===== src/rtl/stopwatch_lap.sv =====
// BCD stopwatch (mm:ss:cc) with run/pause/clear, lap buffer and a 2x16 LCD text source.
// Optional hours digit when SW_HOURS_EN is defined.
module stopwatch_lap #(
  parameter int CLK_HZ    = 50_000_000,
  parameter int TICK_HZ   = 100,
  parameter int LAP_DEPTH = 4,
  parameter int MAX_MIN   = 59
) (
  input  logic       clk,
  input  logic       rst,
  input  logic       start_stop,
  input  logic       clear,
  input  logic       lap,
  input  logic [3:0] lap_sel,
  input  logic [4:0] index,
  output logic [7:0] out,
  output logic       running,
  output logic [3:0] lap_count,
  output logic       lap_full,
  output logic [1:0] state_dbg
);

  // Control pulses (start_stop, clear, lap) are single-cycle strobes sampled on
  // every rising clk edge; there is no ready/back-pressure, each pulse acts once.

  localparam int DIV = CLK_HZ / TICK_HZ;
  localparam int PW  = (DIV > 1) ? $clog2(DIV) : 1;
  localparam logic [PW-1:0] PRESC_LAST = PW'(DIV - 1);
  localparam logic [3:0]    DEPTH4     = 4'(LAP_DEPTH);
  localparam logic [7:0]    DASH       = 8'h2d;
  localparam logic [7:0]    SPACE      = 8'h20;

`ifdef SW_HOURS_EN
  localparam int TW = 28;
  localparam logic [3:0] MIN_T = 4'd5;
  localparam logic [3:0] MIN_U = 4'd9;
`else
  localparam int TW = 24;
  localparam logic [3:0] MIN_T = 4'(MAX_MIN / 10);
  localparam logic [3:0] MIN_U = 4'(MAX_MIN % 10);
`endif

  typedef enum logic [1:0] {
    S_IDLE  = 2'd0,
    S_RUN   = 2'd1,
    S_PAUSE = 2'd2
  } state_t;

  state_t        state;
  logic [PW-1:0] presc;
  logic [3:0]    mm_t, mm_u, ss_t, ss_u, cc_t, cc_u;
  logic [3:0]    nx_mm_t, nx_mm_u, nx_ss_t, nx_ss_u, nx_cc_t, nx_cc_u;
  logic          c_s, c_m;
  logic          tick;
  logic [TW-1:0] cur_time;
  logic [TW-1:0] sel_time;
  logic [TW-1:0] lap_mem [LAP_DEPTH];
  logic          lap_valid, sel_in_range;
  logic [7:0]    ch;

`ifdef SW_HOURS_EN
  logic [3:0] hh, nx_hh;
  logic       c_h;
  assign cur_time = {hh, mm_t, mm_u, ss_t, ss_u, cc_t, cc_u};
`else
  assign cur_time = {mm_t, mm_u, ss_t, ss_u, cc_t, cc_u};
`endif

  assign tick      = (state == S_RUN) && (presc == PRESC_LAST);
  assign state_dbg = state;

  // Ripple-carry BCD increment, evaluated every cycle, applied only on tick.
  always_comb begin
    nx_cc_u = cc_u;
    nx_cc_t = cc_t;
    nx_ss_u = ss_u;
    nx_ss_t = ss_t;
    nx_mm_u = mm_u;
    nx_mm_t = mm_t;
    c_s     = 1'b0;
    c_m     = 1'b0;
`ifdef SW_HOURS_EN
    nx_hh   = hh;
    c_h     = 1'b0;
`endif
    if (cc_u == 4'd9) begin
      nx_cc_u = 4'd0;
      if (cc_t == 4'd9) begin
        nx_cc_t = 4'd0;
        c_s     = 1'b1;
      end else begin
        nx_cc_t = cc_t + 4'd1;
      end
    end else begin
      nx_cc_u = cc_u + 4'd1;
    end
    if (c_s) begin
      if (ss_u == 4'd9) begin
        nx_ss_u = 4'd0;
        if (ss_t == 4'd5) begin
          nx_ss_t = 4'd0;
          c_m     = 1'b1;
        end else begin
          nx_ss_t = ss_t + 4'd1;
        end
      end else begin
        nx_ss_u = ss_u + 4'd1;
      end
    end
    if (c_m) begin
      if (mm_t == MIN_T && mm_u == MIN_U) begin
        nx_mm_t = 4'd0;
        nx_mm_u = 4'd0;
`ifdef SW_HOURS_EN
        c_h     = 1'b1;
`endif
      end else if (mm_u == 4'd9) begin
        nx_mm_u = 4'd0;
        nx_mm_t = mm_t + 4'd1;
      end else begin
        nx_mm_u = mm_u + 4'd1;
      end
    end
`ifdef SW_HOURS_EN
    if (c_h) nx_hh = (hh == 4'd9) ? 4'd0 : hh + 4'd1;
`endif
  end

  always_ff @(posedge clk or negedge rst) begin
    if (!rst) begin
      state     <= S_IDLE;
      running   <= 1'b0;
      presc     <= '0;
      {mm_t, mm_u, ss_t, ss_u, cc_t, cc_u} <= '0;
`ifdef SW_HOURS_EN
      hh        <= 4'd0;
`endif
      lap_count <= 4'd0;
      lap_full  <= 1'b0;
      for (int i = 0; i < LAP_DEPTH; i++) lap_mem[i] <= '0;
    end else if (clear) begin
      state     <= S_IDLE;
      running   <= 1'b0;
      presc     <= '0;
      {mm_t, mm_u, ss_t, ss_u, cc_t, cc_u} <= '0;
`ifdef SW_HOURS_EN
      hh        <= 4'd0;
`endif
      lap_count <= 4'd0;
      lap_full  <= 1'b0;
    end else begin
      if (start_stop) begin
        case (state)
          S_RUN: begin
            state   <= S_PAUSE;
            running <= 1'b0;
          end
          default: begin
            state   <= S_RUN;
            running <= 1'b1;
          end
        endcase
      end
      // The prescaler still advances on the cycle that pauses, so the partial
      // centisecond is carried across a pause.
      if (state == S_RUN) begin
        if (tick) begin
          presc <= '0;
          {mm_t, mm_u, ss_t, ss_u, cc_t, cc_u} <=
            {nx_mm_t, nx_mm_u, nx_ss_t, nx_ss_u, nx_cc_t, nx_cc_u};
`ifdef SW_HOURS_EN
          hh <= nx_hh;
`endif
        end else begin
          presc <= presc + 1'b1;
        end
        if (lap && !start_stop && !lap_full) begin
          for (int i = 0; i < LAP_DEPTH; i++)
            if (lap_count == 4'(i)) lap_mem[i] <= cur_time;
          lap_count <= lap_count + 4'd1;
          lap_full  <= ((lap_count + 4'd1) == DEPTH4);
        end
      end
    end
  end

  always_comb begin
    sel_time = '0;
    for (int i = 0; i < LAP_DEPTH; i++)
      if (lap_sel == 4'(i)) sel_time = lap_mem[i];
  end

  assign lap_valid    = (lap_sel < lap_count);
  assign sel_in_range = (lap_sel < DEPTH4);

  function automatic logic [7:0] dig(input logic [3:0] d);
    return 8'h30 + {4'h0, d};
  endfunction

  function automatic logic [7:0] lap_dig(input logic v, input logic [3:0] d);
    return v ? (8'h30 + {4'h0, d}) : DASH;
  endfunction

  always_comb begin
    ch = SPACE;
    case (index)
      5'd0:  ch = "L";
      5'd1:  ch = "A";
      5'd2:  ch = "P";
      5'd4:  ch = sel_in_range ? (8'h31 + {4'h0, lap_sel}) : DASH;
`ifdef SW_HOURS_EN
      5'd5:  ch = lap_dig(lap_valid, sel_time[27:24]);
`endif
      5'd6:  ch = lap_dig(lap_valid, sel_time[23:20]);
      5'd7:  ch = lap_dig(lap_valid, sel_time[19:16]);
      5'd8:  ch = ":";
      5'd9:  ch = lap_dig(lap_valid, sel_time[15:12]);
      5'd10: ch = lap_dig(lap_valid, sel_time[11:8]);
      5'd11: ch = ":";
      5'd12: ch = lap_dig(lap_valid, sel_time[7:4]);
      5'd13: ch = lap_dig(lap_valid, sel_time[3:0]);
      5'd16: ch = "T";
      5'd17: ch = "I";
      5'd18: ch = "M";
      5'd19: ch = "E";
`ifdef SW_HOURS_EN
      5'd20: ch = dig(hh);
`endif
      5'd21: ch = dig(mm_t);
      5'd22: ch = dig(mm_u);
      5'd23: ch = ":";
      5'd24: ch = dig(ss_t);
      5'd25: ch = dig(ss_u);
      5'd26: ch = ":";
      5'd27: ch = dig(cc_t);
      5'd28: ch = dig(cc_u);
      5'd30: ch = (state == S_RUN) ? "R" : (state == S_PAUSE) ? "P" : SPACE;
      default: ch = SPACE;
    endcase
  end

  always_ff @(posedge clk or negedge rst) begin
    if (!rst) out <= 8'h00;
    else      out <= ch;
  end

endmodule


===== config.mk =====
export PLATFORM = ihp-sg13g2
export DESIGN_NAME = stopwatch_lap
export DESIGN_NICKNAME = d
export VERILOG_FILES = /design/src/rtl/stopwatch_lap.sv
export SDC_FILE = /design/constraint.sdc
export NUM_CORES = 1
export LEC_CHECK = 0
export BUFFER_PORTS_ARGS = -buffer_cell sg13g2_buf_2
export CAP_MARGIN = 20
export CORE_MARGIN = 24
export CORE_UTILIZATION = 25
export CTS_CLUSTER_DIAMETER = 100
export CTS_CLUSTER_SIZE = 8
export DETAILED_ROUTE_END_ITERATION = 6
export GPL_TIMING_DRIVEN = 1
export PLACE_DENSITY = 0.49
export SYNTH_ARGS = -nofsm -noshare
export SYNTH_HDL_FRONTEND = slang
export SYNTH_SLANG_ARGS = --single-unit

===== constraint.sdc =====
create_clock -name clk -period 1.65 [get_ports clk]
set_input_delay 0.0825 -clock clk [delete_from_list [all_inputs] [get_ports clk]]
set_output_delay 0.0825 -clock clk [all_outputs]
set_load 0.02 [all_outputs]

==> results of run 1 <==
[cell usage after synthesis]
cell type	instances	area (um^2)
sg13g2_nand2_2	1	10.9
sg13g2_or2_1	5	45.4
sg13g2_nand2b_1	21	191
sg13g2_dfrbpq_1	153	7500
sg13g2_and4_2	1	16.3
sg13g2_a21o_1	9	114
sg13g2_nor2b_1	21	191
sg13g2_buf_8	13	307
sg13g2_or3_1	4	50.8
sg13g2_nand4_1	19	207
sg13g2_nand3_1	33	299
sg13g2_inv_1	23	125
sg13g2_buf_16	6	272
sg13g2_nor2_1	53	385
sg13g2_a21oi_1	35	318
sg13g2_nor2b_2	1	12.7
sg13g2_tielo	1	7.26
sg13g2_o21ai_1	32	290
sg13g2_and4_1	7	102
sg13g2_buf_4	10	145
sg13g2_nand3b_1	2	25.4
sg13g2_nand2_1	45	327
sg13g2_xnor2_1	13	189
sg13g2_xor2_1	17	247
sg13g2_nand2b_2	2	29.0
sg13g2_a22oi_1	11	119
sg13g2_buf_2	20	181
sg13g2_mux4_1	24	914
sg13g2_buf_1	33	240
sg13g2_mux2_1	106	1920
sg13g2_and3_1	7	88.9
sg13g2_a221oi_1	9	131
sg13g2_nor4_2	4	87.1
sg13g2_nor4_1	4	43.5
sg13g2_and2_1	11	99.8
sg13g2_nor3_1	18	163
[area by class of cell]
| cell class | count | share of cell area, % |
|---|---|---|
| Sequential cell | 153 | 43.9 |
| Multi-Input combinational cell | 515 | 38.8 |
| Clock buffer | 49 | 8.81 |
| Timing Repair Buffer | 148 | 7.50 |
| Inverter | 23 | 0.733 |
| Clock inverter | 7 | 0.223 |
| Tie cell | 1 | 0.0425 |
[sequential cells by signal, summed over array words and instances (netlist names)]
signal     cells
presc         19
lap_mem       96
lap_count      4
ss_u           4
mm_t           4
lap_full       1
cc_u           4
cc_t           4
ss_t           4
state_dbg      2
mm_u           4
out            7
[critical path, cell delays in order, from the launching register on]
cell and delay (ns):
sg13g2_dfrbpq_1 0.20, sg13g2_nand4_1 0.15, sg13g2_nor4_2 0.18, sg13g2_and4_1 0.32, sg13g2_buf_2 0.16, sg13g2_nand4_1 0.12, sg13g2_a21o_1 0.14, sg13g2_a21oi_1 0.08
[worst paths after layout]
| path | from | endpoint | slack, ns | cells after the start |
|---|---|---|---|---|
| max | presc[17] | ss_u[3] | 0.15 | 7 |
| min | rst | lap_mem[72] | 0.001 | 1 |
| max reg2reg | presc[17] | ss_u[3] | 0.15 | 7 |
| min reg2reg | lap_mem[79] | lap_mem[79] | 0.31 | 1 |
| max in group asynchronous | rst | lap_mem[20] | 1.09 | 4 |
| min in group clk | index[2] | out[6] | 0.07 | 5 |
[placed cells by master (no fill, tap or decap), types with 21 or more instances in the layout]
master	Yosys	routed
sg13g2_inv_1	23	30
sg13g2_nor2b_1	21	21
sg13g2_mux2_1	106	106
sg13g2_o21ai_1	32	32
sg13g2_nand2_1	45	45
sg13g2_buf_1	33	96
sg13g2_buf_8	13	38
sg13g2_nand2b_1	21	21
sg13g2_mux4_1	24	24
sg13g2_nand3_1	33	33
sg13g2_buf_2	20	40
sg13g2_dfrbpq_1	153	153
sg13g2_nor2_1	53	53
sg13g2_a21oi_1	35	35
[per-layer routing]
layer / track usage [%] / vias up / wire length (um)
Metal4: 0 / 0 / 339
Metal2: 10.9 / 2834 / 15700
Metal1: - / 3105 / -
Metal5: 0 / - / 0
Metal3: 8.30 / 69 / 15200
[kinds of logic after synthesis]
| logic type | after synthesis | synth area share (%) |
|---|---|---|
| other | 1 | 0.0472 |
| AND/OR/NAND/NOR | 259 | 15.4 |
| XOR/XNOR | 30 | 2.83 |
| buffers and inverters | 105 | 8.25 |
| flip-flops | 153 | 48.7 |
| multiplexers | 130 | 18.4 |
| AO/OA/AOI/OAI | 96 | 6.32 |
[through the flow]
stage	util, %	power [W]	hold slack [ns]	cell area (um^2)	instances
4_1_cts	28.5	0.00986	0.000681	17100	896
2_1_floorplan	-	0.00550	0.180	15400	774
5_1_grt	28.5	0.0101	0.0112	17100	896
3_3_place_gp	25.9	0.00568	0.308	15500	839
3_5_place_dp	25.9	0.00568	0.310	15500	839
6_report	28.5	0.00982	0.00125	17100	896
[where the power goes]
part / switching (W) / internal (W) / total, W
clock: 0.00130 / 0.00289 / 0.00419
sequential: 0.0000345 / 0.00512 / 0.00515
combinational: 0.000267 / 0.000211 / 0.000478
total: 0.00161 / 0.00821 / 0.00982
==> PnR_summary.wiki, run 1 <==
{| class="wikitable"
! Metric !! Value
|-
| Run status || finished, violations left
|-
| Violated checks || max-fanout violations
|-
| Shortest period the worst path allows || 1.50 ns
|-
| Wirelength, routed || 31300 um
|-
| Fraction of layout instances using a drive strength above 1 || 12.2%
|-
| Area grow syn2layout || 10.9%
|-
| Detailed router's first-iteration violation count || 297
|-
| Class of the most critical hold timing path || in -> async
|-
| Post-synthesis sequential element count || 153
|-
| Post-layout nets || 905
|-
| DIE AREA || 87700 um^2
|-
| Inserted Diodes || 0
|-
| Pwr dens || 575 nW/um^2
|-
| Mean area per synthesized cell || 19.9 um^2
|-
| Post-detailed-route via-to-cell ratio || 6.71
|-
| Number of buffers created by CTS || 49
|-
| Largest net degree at the start of global routing || 17
|-
| Synth unique cells || 36
|-
| CTS tree || done
|-
| Share of synthesized area occupied by flip-flops and latches || 48.7%
|-
| Placeable core area || 59900 um^2
|-
| Maximum buffer depth of the clock tree || 3
|-
| Post-Place Setup Slack || 0.0731 ns
|-
| Clock Skews || 0.00640 ns
|-
| Die Y || 296 um
|-
| Total negative slack for setup checks || 0 ns
|-
| Post-CTS Hold Fix Bufs || 1
|-
| Wire length of the first global-routing pass || 47700 um
|-
| Critical Path Sink Type || register
|-
| Number of H-tree levels || 5
|-
| Final Max Tran Viols || 0
|-
| Routed wirelength normalized by instance count || 34.9 um
|-
| Drt first pass iters || 6
|-
| Via Count || 6008
|-
| Worst-margin pin slew || 0.416 ns
|-
| Max-fanout violation count || 1
|-
| Setup repair after global routing missed its margin || no
|-
| Endpoints failing setup || 0
|-
| Count of inserted tapcells || 0
|-
| Number of DRC violations after detailed routing || 0
|-
| Die Span X || 296 um
|-
| Initial core utilization || 25.7%
|-
| Cell count after synthesis || 774
|-
| Synth warnings || 1
|-
| I/O pin count || 30
|-
| Source-to-sink clock delay at the later pin of the worst-skew pair || 0.37 ns
|-
| Number of nets still failing antenna checks after routing || 0
|-
| Count of buffers from port buffering || 28
|-
| Setup repair bufs after CTS || 0
|-
| Period utilisation layout || 90.7%
|-
| Summed instance area of the synthesized netlist || 15400 um^2
|-
| CTS-repair resized insts || 0
|-
| Routability congestion estimate from global placement || 0.486
|-
| Global-route usage over all layers || 4.74%
|-
| Setup WS post-layout || 0.154 ns
|-
| Peak supply drop || 4.84 mV
|-
| Crit path DAT || 1.73 ns
|-
| Total congestion overflow || 0
|-
| Critical path fanouts, max || 8
|-
| Clock Root Buffer || sg13g2_buf_8
|-
| Worst-path clk slew || 0.03 ns
|-
| Mapped Nets || 788
|-
| Number of max-cap violations || 0
|-
| Vias in the first global route || 6511
|-
| Clock Sink Count || 153
|-
| Required time reported for the critical path endpoint || 1.89 ns
|-
| Critical path start-end classification || reg -> reg
|-
| Area of combinational cells with multiple inputs || 6620 um^2
|-
| Worst relative slew slack || 83.4%
|-
| Final Hold Violating Endpoints || 0
|-
| Row Count || 64
|-
| Maximum operating frequency || 0.668 GHz
|-
| Worst Setup Start Kind || register
|-
| Number of antenna violations at the first check in global routing || 0
|-
| Detail Placement HPWL || 23800 um
|-
| Leak || 2770 nW
|-
| Fill cell instance count of the final layout || 3969
|-
| Sequential cell area || 7500 um^2
|}
(Power assumes the default switching activity.)
==> run 2, diff against run 1 <==
--- a/config.mk
+++ b/config.mk
@@ -5,6 +5,7 @@
 export SDC_FILE = /design/constraint.sdc
 export NUM_CORES = 1
 export LEC_CHECK = 0
+export ABC_AREA = 1
 export BUFFER_PORTS_ARGS = -buffer_cell sg13g2_buf_2
 export CAP_MARGIN = 20
 export CORE_MARGIN = 24
@@ -13,7 +14,7 @@
 export CTS_CLUSTER_SIZE = 8
 export DETAILED_ROUTE_END_ITERATION = 6
 export GPL_TIMING_DRIVEN = 1
-export PLACE_DENSITY = 0.49
+export PLACE_DENSITY = 0.5
 export SYNTH_ARGS = -nofsm -noshare
 export SYNTH_HDL_FRONTEND = slang
 export SYNTH_SLANG_ARGS = --single-unit
==> run 2 against run 1 <==
  * Area after synthesis is 9.4% lower
  * The run still ends with max-fanout violations unresolved
  * Clock-buffer cell count is the same
  * Routed wire length increased by 3.8%
==> PnR_summary.wiki, run 2 <==
{| class="wikitable"
! Metric !! Value
|-
| Maximum buffer depth of the clock tree || 3 (unchanged)
|-
| Post-detailed-route via-to-cell ratio || 6.40 (-4.6%)
|-
| Critical path's top delay family || buffers and inverters
|-
| Part of the power in the clock network || 41.0% (-1.7 points)
|-
| Standard cell with the maximum stage delay on the critical path || sg13g2_dfrbpq_1
|-
| Flip-flop count of the largest register, all copies and words added || 96 (unchanged)
|-
| Area of combinational cells with multiple inputs || 5470 um^2 (-17%)
|-
| Synth unique cells || 29 (-19%)
|-
| Total congestion overflow || 0 (unchanged)
|-
| Sequential cell area || 7500 um^2 (unchanged)
|-
| Top library cells by usage in the layout, fill and taps aside || sg13g2_nand2_1 (205), sg13g2_dfrbpq_1 (153), sg13g2_o21ai_1 (115), sg13g2_inv_1 (92), sg13g2_nor2_1 (79)
|-
| Maximum operating frequency || 0.677 GHz (+1.3%)
|-
| DIE AREA || 80800 um^2 (-7.9%)
|-
| Critical path start-end classification || reg -> reg
|-
| Clock Root Buffer || sg13g2_buf_8
|-
| Mean area per synthesized cell || 15.1 um^2 (-24%)
|-
| Internal power summed over all cells || 0.00840 W (+2.2%)
|-
| Global-route usage over all layers || 5.34% (+0.60 points)
|-
| Count of inserted tapcells || 0 (unchanged)
|-
| Combinational Power Share || 5.9% (+1.0 points)
|-
| Path depth of the worst reg2reg path || 10 (+3)
|-
| Sw Ratio || 18.1% (+1.8 points)
|-
| Post-Place Setup Slack || 0.0825 ns (+0.00933 ns)
|-
| Inserted Diodes || 0 (unchanged)
|-
| Highest cell delay on the worst timing path || 0.21 ns (-0.11 ns)
|-
| Run status || finished, violations left
|-
| I/O pin count || 30 (unchanged)
|-
| Detail Placement HPWL || 24800 um (+4.2%)
|-
| Critical Path Sink Type || register
|-
| Net load switching power || 0.00186 W (+16%)
|-
| Final Max Tran Viols || 0 (unchanged)
|-
| Required time reported for the critical path endpoint || 1.89 ns (about the same)
|-
| Share of the synthesized area in the top cell type || 53.7% (+5.0 points)
|-
| Shortest period the worst path allows || 1.48 ns (-0.0188 ns)
|-
| Most area-hungry cell type in the Yosys netlist || sg13g2_dfrbpq_1
|-
| Violated checks || max-fanout violations
|-
| Count of buffers from port buffering || 28 (unchanged)
|-
| Max-fanout violation count || 1 (unchanged)
|-
| Clock Sink Count || 153 (unchanged)
|-
| Worst-path clk slew || 0.03 ns (about the same)
|-
| Vias in the first global route || 7162 (+10%)
|-
| Mapped Nets || 935 (+19%)
|-
| Cell count after synthesis || 921 (+19%)
|-
| Sequential Power Share || 53.1% (+0.6 points)
|-
| Endpoint, Worst Hold || lap_count[0]
|-
| Number of DRC violations after detailed routing || 0 (unchanged)
|-
| Post-synthesis sequential element count || 153 (unchanged)
|-
| Launch point of the worst hold path || lap
|-
| Largest net degree at the start of global routing || 17 (unchanged)
|-
| Crit path DAT || 1.71 ns (-0.02 ns)
|-
| Area grow syn2layout || 16.5%
|-
| Total negative slack for setup checks || 0 ns (unchanged)
|-
| Number of nets still failing antenna checks after routing || 0 (unchanged)
|-
| Placement-stage cell area || 14600 um^2 (-5.9%)
|-
| Number of antenna violations at the first check in global routing || 0 (unchanged)
|-
| Leading cell type in the layout, fill and taps excluded || sg13g2_nand2_1
|-
| Post-route total power || 0.0103 W (+4.5%)
|-
| Via Count || 6857 (+14%)
|-
| Period utilisation layout || 89.5% (-1.1 points)
|-
| Peak supply drop || 14.2 mV (+190%)
|-
| Synth warnings || 1 (unchanged)
|-
| Most used DFF post-synth || sg13g2_dfrbpq_1
|-
| Final Hold Violating Endpoints || 0 (unchanged)
|-
| CTS tree || done
|-
| Final instance area || 16200 um^2 (-4.8%)
|-
| Critical path fanouts, max || 8 (unchanged)
|-
| Drt first pass iters || 5 (-1)
|-
| Setup repair after global routing missed its margin || no
|-
| Wirelength, routed || 32500 um (+3.8%)
|-
| Cells along the critical path || inv_2, nor2_2, buf_1, nand4_1, buf_4, nor2b_1, nand3_1, buf_2, buf_1, o21ai_1
|-
| Source-to-sink clock delay at the later pin of the worst-skew pair || 0.37 ns (about the same)
|-
| Critical Path Start || state_dbg[0]
|-
| Library cell with the highest instance count after synthesis || sg13g2_nand2_1
|-
| CP dominant cell by count || sg13g2_buf_1
|-
| Setup WS post-layout || 0.173 ns (+0.0188 ns)
|-
| Register with the most flip-flops || lap_mem
|-
| Reg2Reg Launch Point || state_dbg[0]
|-
| Clock Skews || 0.00527 ns (-0.00113 ns)
|-
| Worst-margin pin slew || 0.272 ns (-0.144 ns)
|-
| Post-route core utilization || 29.8% (+1.3 points)
|-
| Number of buffers created by CTS || 49 (unchanged)
|-
| Wire length of the first global-routing pass || 49800 um (+4.4%)
|-
| Synth area leaders || sg13g2_dfrbpq_1 (54%), sg13g2_nand2_1 (11%), sg13g2_o21ai_1 (7.5%)
|-
| Largest registers || lap_mem (96), presc (19), out (7)
|-
| Share of synthesized area occupied by flip-flops and latches || 53.7% (+5.0 points)
|-
| Post-synth top cells || sg13g2_nand2_1 (205), sg13g2_dfrbpq_1 (153), sg13g2_o21ai_1 (115)
|-
| Worst Setup Start Kind || register
|-
| Leak || 2450 nW (-11%)
|-
| Number of H-tree levels || 5 (unchanged)
|-
| End of the worst register-to-register path || lap_mem[31]
|-
| Worst relative slew slack || 89.1% (+5.7 points)
|-
| Detailed router's first-iteration violation count || 376 (+27%)
|-
| Worst Path Buf+Inv || 5 (+4)
|-
| Number of max-cap violations || 0 (unchanged)
|-
| Pwr dens || 632 nW/um^2 (+9.8%)
|-
| Routability congestion estimate from global placement || 0.462 (-5.0%)
|-
| Post-layout nets || 1081 (+19%)
|-
| Placeable core area || 54500 um^2 (-9.1%)
|-
| Die Span X || 284 um (-4.0%)
|-
| Fill cell instance count of the final layout || 3683 (-7.2%)
|-
| Fraction of layout instances using a drive strength above 1 || 11.9% (-0.22 points)
|-
| Row Count || 61 (-4.7%)
|-
| Endpoints failing setup || 0 (unchanged)
|-
| Summed instance area of the synthesized netlist || 14000 um^2 (-9.4%)
|-
| Class of the most critical hold timing path || in -> reg
|-
| Die Y || 284 um (-4.0%)
|-
| Initial core utilization || 25.6% (-0.068 points)
|-
| Routed wirelength normalized by instance count || 30.3 um (-13%)
|-
| Reg-to-reg slack, setup || 0.17 ns (+0.02 ns)
|-
| Cell depth of the worst min-delay path || 5
|}
## run 2: cell count changes after synthesis, moves of 15 or more
cell / delta
sg13g2_nand2_1: +160
sg13g2_mux2_1: -106
sg13g2_o21ai_1: +83
sg13g2_inv_1: +62
sg13g2_a22oi_1: +44
sg13g2_nor2_1: +26
sg13g2_mux4_1: -24
sg13g2_nand3_1: +19
sg13g2_xor2_1: -17
sg13g2_nand2b_1: -15
## run 2: per-layer routing
metal	vias up	track usage, %	routed length, um
Metal5	-	0	28
Metal4	2	0.164	972
Metal3	133	9.17	15100
Metal2	3215	12.3	16300
Metal1	3507	-	-
## run 2: worst max path at each step
stage / cells after the start / end / slack [ns]
floorplan: 13 / mm_u[1] / 0.36
global placement: 13 / out[0] / 0.14
detailed placement: 9 / lap_mem[49] / 0.08
CTS: 9 / lap_mem[64] / 0.06
global route: 10 / lap_mem[33] / 0.003
finish: 10 / lap_mem[31] / 0.17
## run 2: area by class of cell
class                   instances  area share, %
tie cells                       1         0.0447
inverters                      89           3.03
flip-flops and latches        153           46.1
clock buffers                  49           9.26
repair buffers                142           7.66
clock inverters                 7          0.235
multi-input cells             631           33.6
## run 2: kinds of logic (layout without fill, tap and decap cells)
logic type	Yosys count	count (layout)	synth area share [%]
compound gates	203	203	14.2
xor+xnor	8	8	0.832
buf+inv	136	287	7.04
flops	153	153	53.7
other cells	1	1	0.0520
simple gates	420	420	24.2
## run 2: power by group through the flow
| stage | sequential, W | clock (W) | combinational [W] |
|---|---|---|---|
| CTS | 0.00545 | 0.00424 | 0.000615 |
| finish | 0.00545 | 0.00421 | 0.000605 |
| floorplan | 0.00546 | 0 | 0.000324 |
| global placement | 0.00549 | 0 | 0.000608 |
| global route | 0.00547 | 0.00442 | 0.000688 |
| detailed placement | 0.00549 | 0 | 0.000610 |
## run 2: timing repair
item / 4_1_cts / 5_1_grt
setup endpoints to repair: 0 / 64
resized for setup: 0 / 6
hold buffers: 3 / 0
endpoints found under the hold margin: 8 / 0
setup buffers: 0 / 3
## run 2: worst reg2reg max path, stage delays in order, from the launching register on
cell	delay [ns]
sg13g2_dfrbpq_1	0.21
sg13g2_inv_2	0.05
sg13g2_nor2_2	0.07
sg13g2_buf_1	0.11
sg13g2_nand4_1	0.12
sg13g2_buf_4	0.11
sg13g2_nor2b_1	0.09
sg13g2_nand3_1	0.14
sg13g2_buf_2	0.16
sg13g2_buf_1	0.17
sg13g2_o21ai_1	0.12
## run 2: stage by stage
stage,hold WS [ns],cells
6_report,0.0633,1072
5_1_grt,0.0438,1072
4_1_cts,0.0215,1069
3_5_place_dp,0.282,1010
3_3_place_gp,0.278,1010
2_1_floorplan,0.180,921
==> run 3, diff against run 2 <==
--- a/config.mk
+++ b/config.mk
@@ -14,7 +14,6 @@
 export CTS_CLUSTER_SIZE = 8
 export DETAILED_ROUTE_END_ITERATION = 6
 export GPL_TIMING_DRIVEN = 1
-export PLACE_DENSITY = 0.5
 export SYNTH_ARGS = -nofsm -noshare
 export SYNTH_HDL_FRONTEND = slang
 export SYNTH_SLANG_ARGS = --single-unit
==> run 3 against run 2 <==
  * Critical path type unchanged
  * Worst setup slack worse by 0.011 ns
  * Largest power group unchanged
  * Routed wire length is 11% lower
  * The run still ends with max-fanout violations unresolved
  * First-iteration DRC count is 6.4% lower
  * Power is 0.65% lower
  * Final cell count is 0.28% lower
  * Sequential power hardly changed
==> PnR_summary.wiki, run 3 (synthesis gave the netlist of run 2 again) <==
{| class="wikitable"
! Metric !! Value
|-
| Run status || finished, violations left
|-
| Violated checks || max-fanout violations
|-
| CTS tree || done
|-
| Cells along the critical path || inv_2, nor2_2, nand3_1, nor3_1, nand3_1, nand2_2, nand3_1, buf_2, nor2_2, inv_2, a21oi_1, nor2_1
|-
| Vias in the first global route || 6889 (-3.8%)
|-
| Reg-to-reg slack, setup || 0.16 ns (about the same)
|-
| Critical path fanouts, max || 6 (-2)
|-
| Worst-path clk slew || 0.03 ns (about the same)
|-
| Worst Setup Start Kind || register
|-
| Maximum buffer depth of the clock tree || 3 (unchanged)
|-
| Number of DRC violations after detailed routing || 0 (unchanged)
|-
| Count of inserted tapcells || 0 (unchanged)
|-
| Placeable core area || 54500 um^2 (unchanged)
|-
| Initial core utilization || 25.6% (unchanged)
|-
| Fraction of layout instances using a drive strength above 1 || 9.82% (-2.1 points)
|-
| Maximum operating frequency || 0.672 GHz (-0.72%)
|-
| I/O pin count || 30 (unchanged)
|-
| Post-route total power || 0.0102 W (-0.65%)
|-
| Class of the most critical hold timing path || in -> reg
|-
| Post-layout nets || 1078 (-0.28%)
|-
| Routed wirelength normalized by instance count || 27.2 um (-10%)
|-
| Pwr dens || 632 nW/um^2 (about the same)
|-
| Number of buffers created by CTS || 49 (unchanged)
|-
| Top library cells by usage in the layout, fill and taps aside || sg13g2_nand2_1 (205), sg13g2_dfrbpq_1 (153), sg13g2_o21ai_1 (115), sg13g2_buf_1 (97), sg13g2_inv_1 (92)
|-
| Detail Placement HPWL || 22300 um (-10%)
|-
| Total congestion overflow || 0 (unchanged)
|-
| Number of nets still failing antenna checks after routing || 0 (unchanged)
|-
| Final instance area || 16100 um^2 (-0.67%)
|-
| Area grow syn2layout || 15.7%
|-
| Endpoint, Worst Hold || lap_count[0]
|-
| Count of buffers from port buffering || 28 (unchanged)
|-
| Critical Path Sink Type || register
|-
| Endpoints failing setup || 0 (unchanged)
|-
| Via Count || 6798 (-0.86%)
|-
| Worst-margin pin slew || 0.334 ns (+0.0619 ns)
|-
| Min Hold Slack || 0.0619 ns (-0.00136 ns)
|-
| Standard cell with the maximum stage delay on the critical path || sg13g2_dfrbpq_1
|-
| Launch point of the worst hold path || lap
|-
| Row Count || 61 (unchanged)
|-
| Peak supply drop || 10.8 mV (-24%)
|-
| Period utilisation layout || 90.2% (+0.65 points)
|-
| End of the worst register-to-register path || ss_t[1]
|-
| Flip-flop count of the largest register, all copies and words added || 96 (unchanged)
|-
| Drt first pass iters || 4 (-1)
|-
| Final Hold Violating Endpoints || 0 (unchanged)
|-
| Number of antenna violations at the first check in global routing || 0 (unchanged)
|-
| Crit path DAT || 1.74 ns (+0.03 ns)
|-
| Largest net degree at the start of global routing || 17 (unchanged)
|-
| Post-route core utilization || 29.6% (-0.20 points)
|-
| DIE AREA || 80800 um^2 (unchanged)
|-
| Final Max Tran Viols || 0 (unchanged)
|-
| Path depth of the worst reg2reg path || 12 (+2)
|-
| Largest registers || lap_mem (96), presc (19), out (7)
|-
| Highest cell delay on the worst timing path || 0.21 ns (about the same)
|-
| Die Y || 284 um (unchanged)
|-
| Worst relative slew slack || 86.7% (-2.5 points)
|-
| Clock Sink Count || 153 (unchanged)
|-
| Global-route usage over all layers || 4.75% (-0.59 points)
|-
| Leak || 2470 nW (+0.79%)
|-
| Max-fanout violation count || 1 (unchanged)
|-
| Critical path start-end classification || reg -> reg
|-
| Clock Skews || 0.00363 ns (-0.00164 ns)
|-
| Number of max-cap violations || 0 (unchanged)
|-
| Wire length of the first global-routing pass || 45400 um (-8.8%)
|-
| Source-to-sink clock delay at the later pin of the worst-skew pair || 0.37 ns (about the same)
|-
| Register with the most flip-flops || lap_mem
|-
| Placement-stage cell area || 14500 um^2 (-0.65%)
|-
| Cell depth of the worst min-delay path || 5 (unchanged)
|-
| Die Span X || 284 um (unchanged)
|-
| Inserted Diodes || 0 (unchanged)
|-
| Clock Root Buffer || sg13g2_buf_8
|-
| CP dominant cell by count || sg13g2_nand3_1
|-
| Wirelength, routed || 29000 um (-11%)
|-
| Routability congestion estimate from global placement || 0.460 (-0.50%)
|-
| Shortest period the worst path allows || 1.49 ns (+0.0107 ns)
|-
| Post-detailed-route via-to-cell ratio || 6.36 (-0.58%)
|-
| Required time reported for the critical path endpoint || 1.90 ns (about the same)
|-
| Reg2Reg Launch Point || state_dbg[0]
|-
| Total negative slack for setup checks || 0 ns (unchanged)
|-
| Detailed router's first-iteration violation count || 352 (-6.4%)
|-
| Leading cell type in the layout, fill and taps excluded || sg13g2_nand2_1
|-
| Number of H-tree levels || 5 (unchanged)
|}
==> run 3: critical path, delay by kind of cell, from the launching register on <==
family	cells	cell delay, ns
AOI/OAI and AO/OA	1	0.08
buffers and inverters	3	0.27
DFF	1	0.21
and+or+nand+nor	8	0.82
==> run 3: area by class of cell <==
| class | instances | area (um^2) |
|---|---|---|
| sequential | 153 | 7500 |
| multi-input combinational | 631 | 5470 |
| clock inverter | 7 | 38.1 |
| tie | 1 | 7.26 |
| fill | 3626 | 38300 |
| clock buffer | 49 | 1500 |
| timing repair buffer | 139 | 1140 |
| inverter | 89 | 492 |
==> run 3: metrics by stage <==
step,cells,setup WS [ns]
2_1_floorplan,921,0.355
3_3_place_gp,1003,0.168
3_5_place_dp,1003,0.132
4_1_cts,1061,0.130
5_1_grt,1069,-0.0766
6_report,1069,0.162
==> run 3: power by group <==
part | internal, W | total, W | switching [W]
Combinational | 0.000168 | 0.000576 | 0.000409
Sequential | 0.00533 | 0.00545 | 0.000122
Clock | 0.00288 | 0.00417 | 0.00128
Total | 0.00838 | 0.0102 | 0.00181
==> run 3: what timing repair did <==
| action | 4_1_cts | 5_1_grt |
|---|---|---|
| hold buffers | 2 | 0 |
| hold endpoints to repair | 5 | 0 |
| setup endpoints to repair | 0 | 50 |
| gates resized for setup | 0 | 2 |
| setup buffers | 0 | 8 |
==> run 3: worst max path at each step <==
stage | startpoint | to | slack (ns) | cells after the start
floorplan | state_dbg[0] | mm_u[1] | 0.36 | 13
global placement | state_dbg[0] | mm_u[1] | 0.17 | 12
detailed placement | state_dbg[0] | lap_mem[55] | 0.13 | 8
CTS | state_dbg[0] | lap_mem[59] | 0.13 | 8
global route | state_dbg[0] | ss_u[2] | -0.08 | 11
finish | state_dbg[0] | ss_t[1] | 0.16 | 12
==> run 3: metal layers <==
layer	wire length [um]	part of all wire [%]	GRT usage, %	vias to the layer above
Metal1	-	-	-	3491
Metal2	14700	50	11.2	3135
Metal3	13100	45	7.96	170
Metal4	1220	4.2	0.116	2
Metal5	17	0.059	0	-
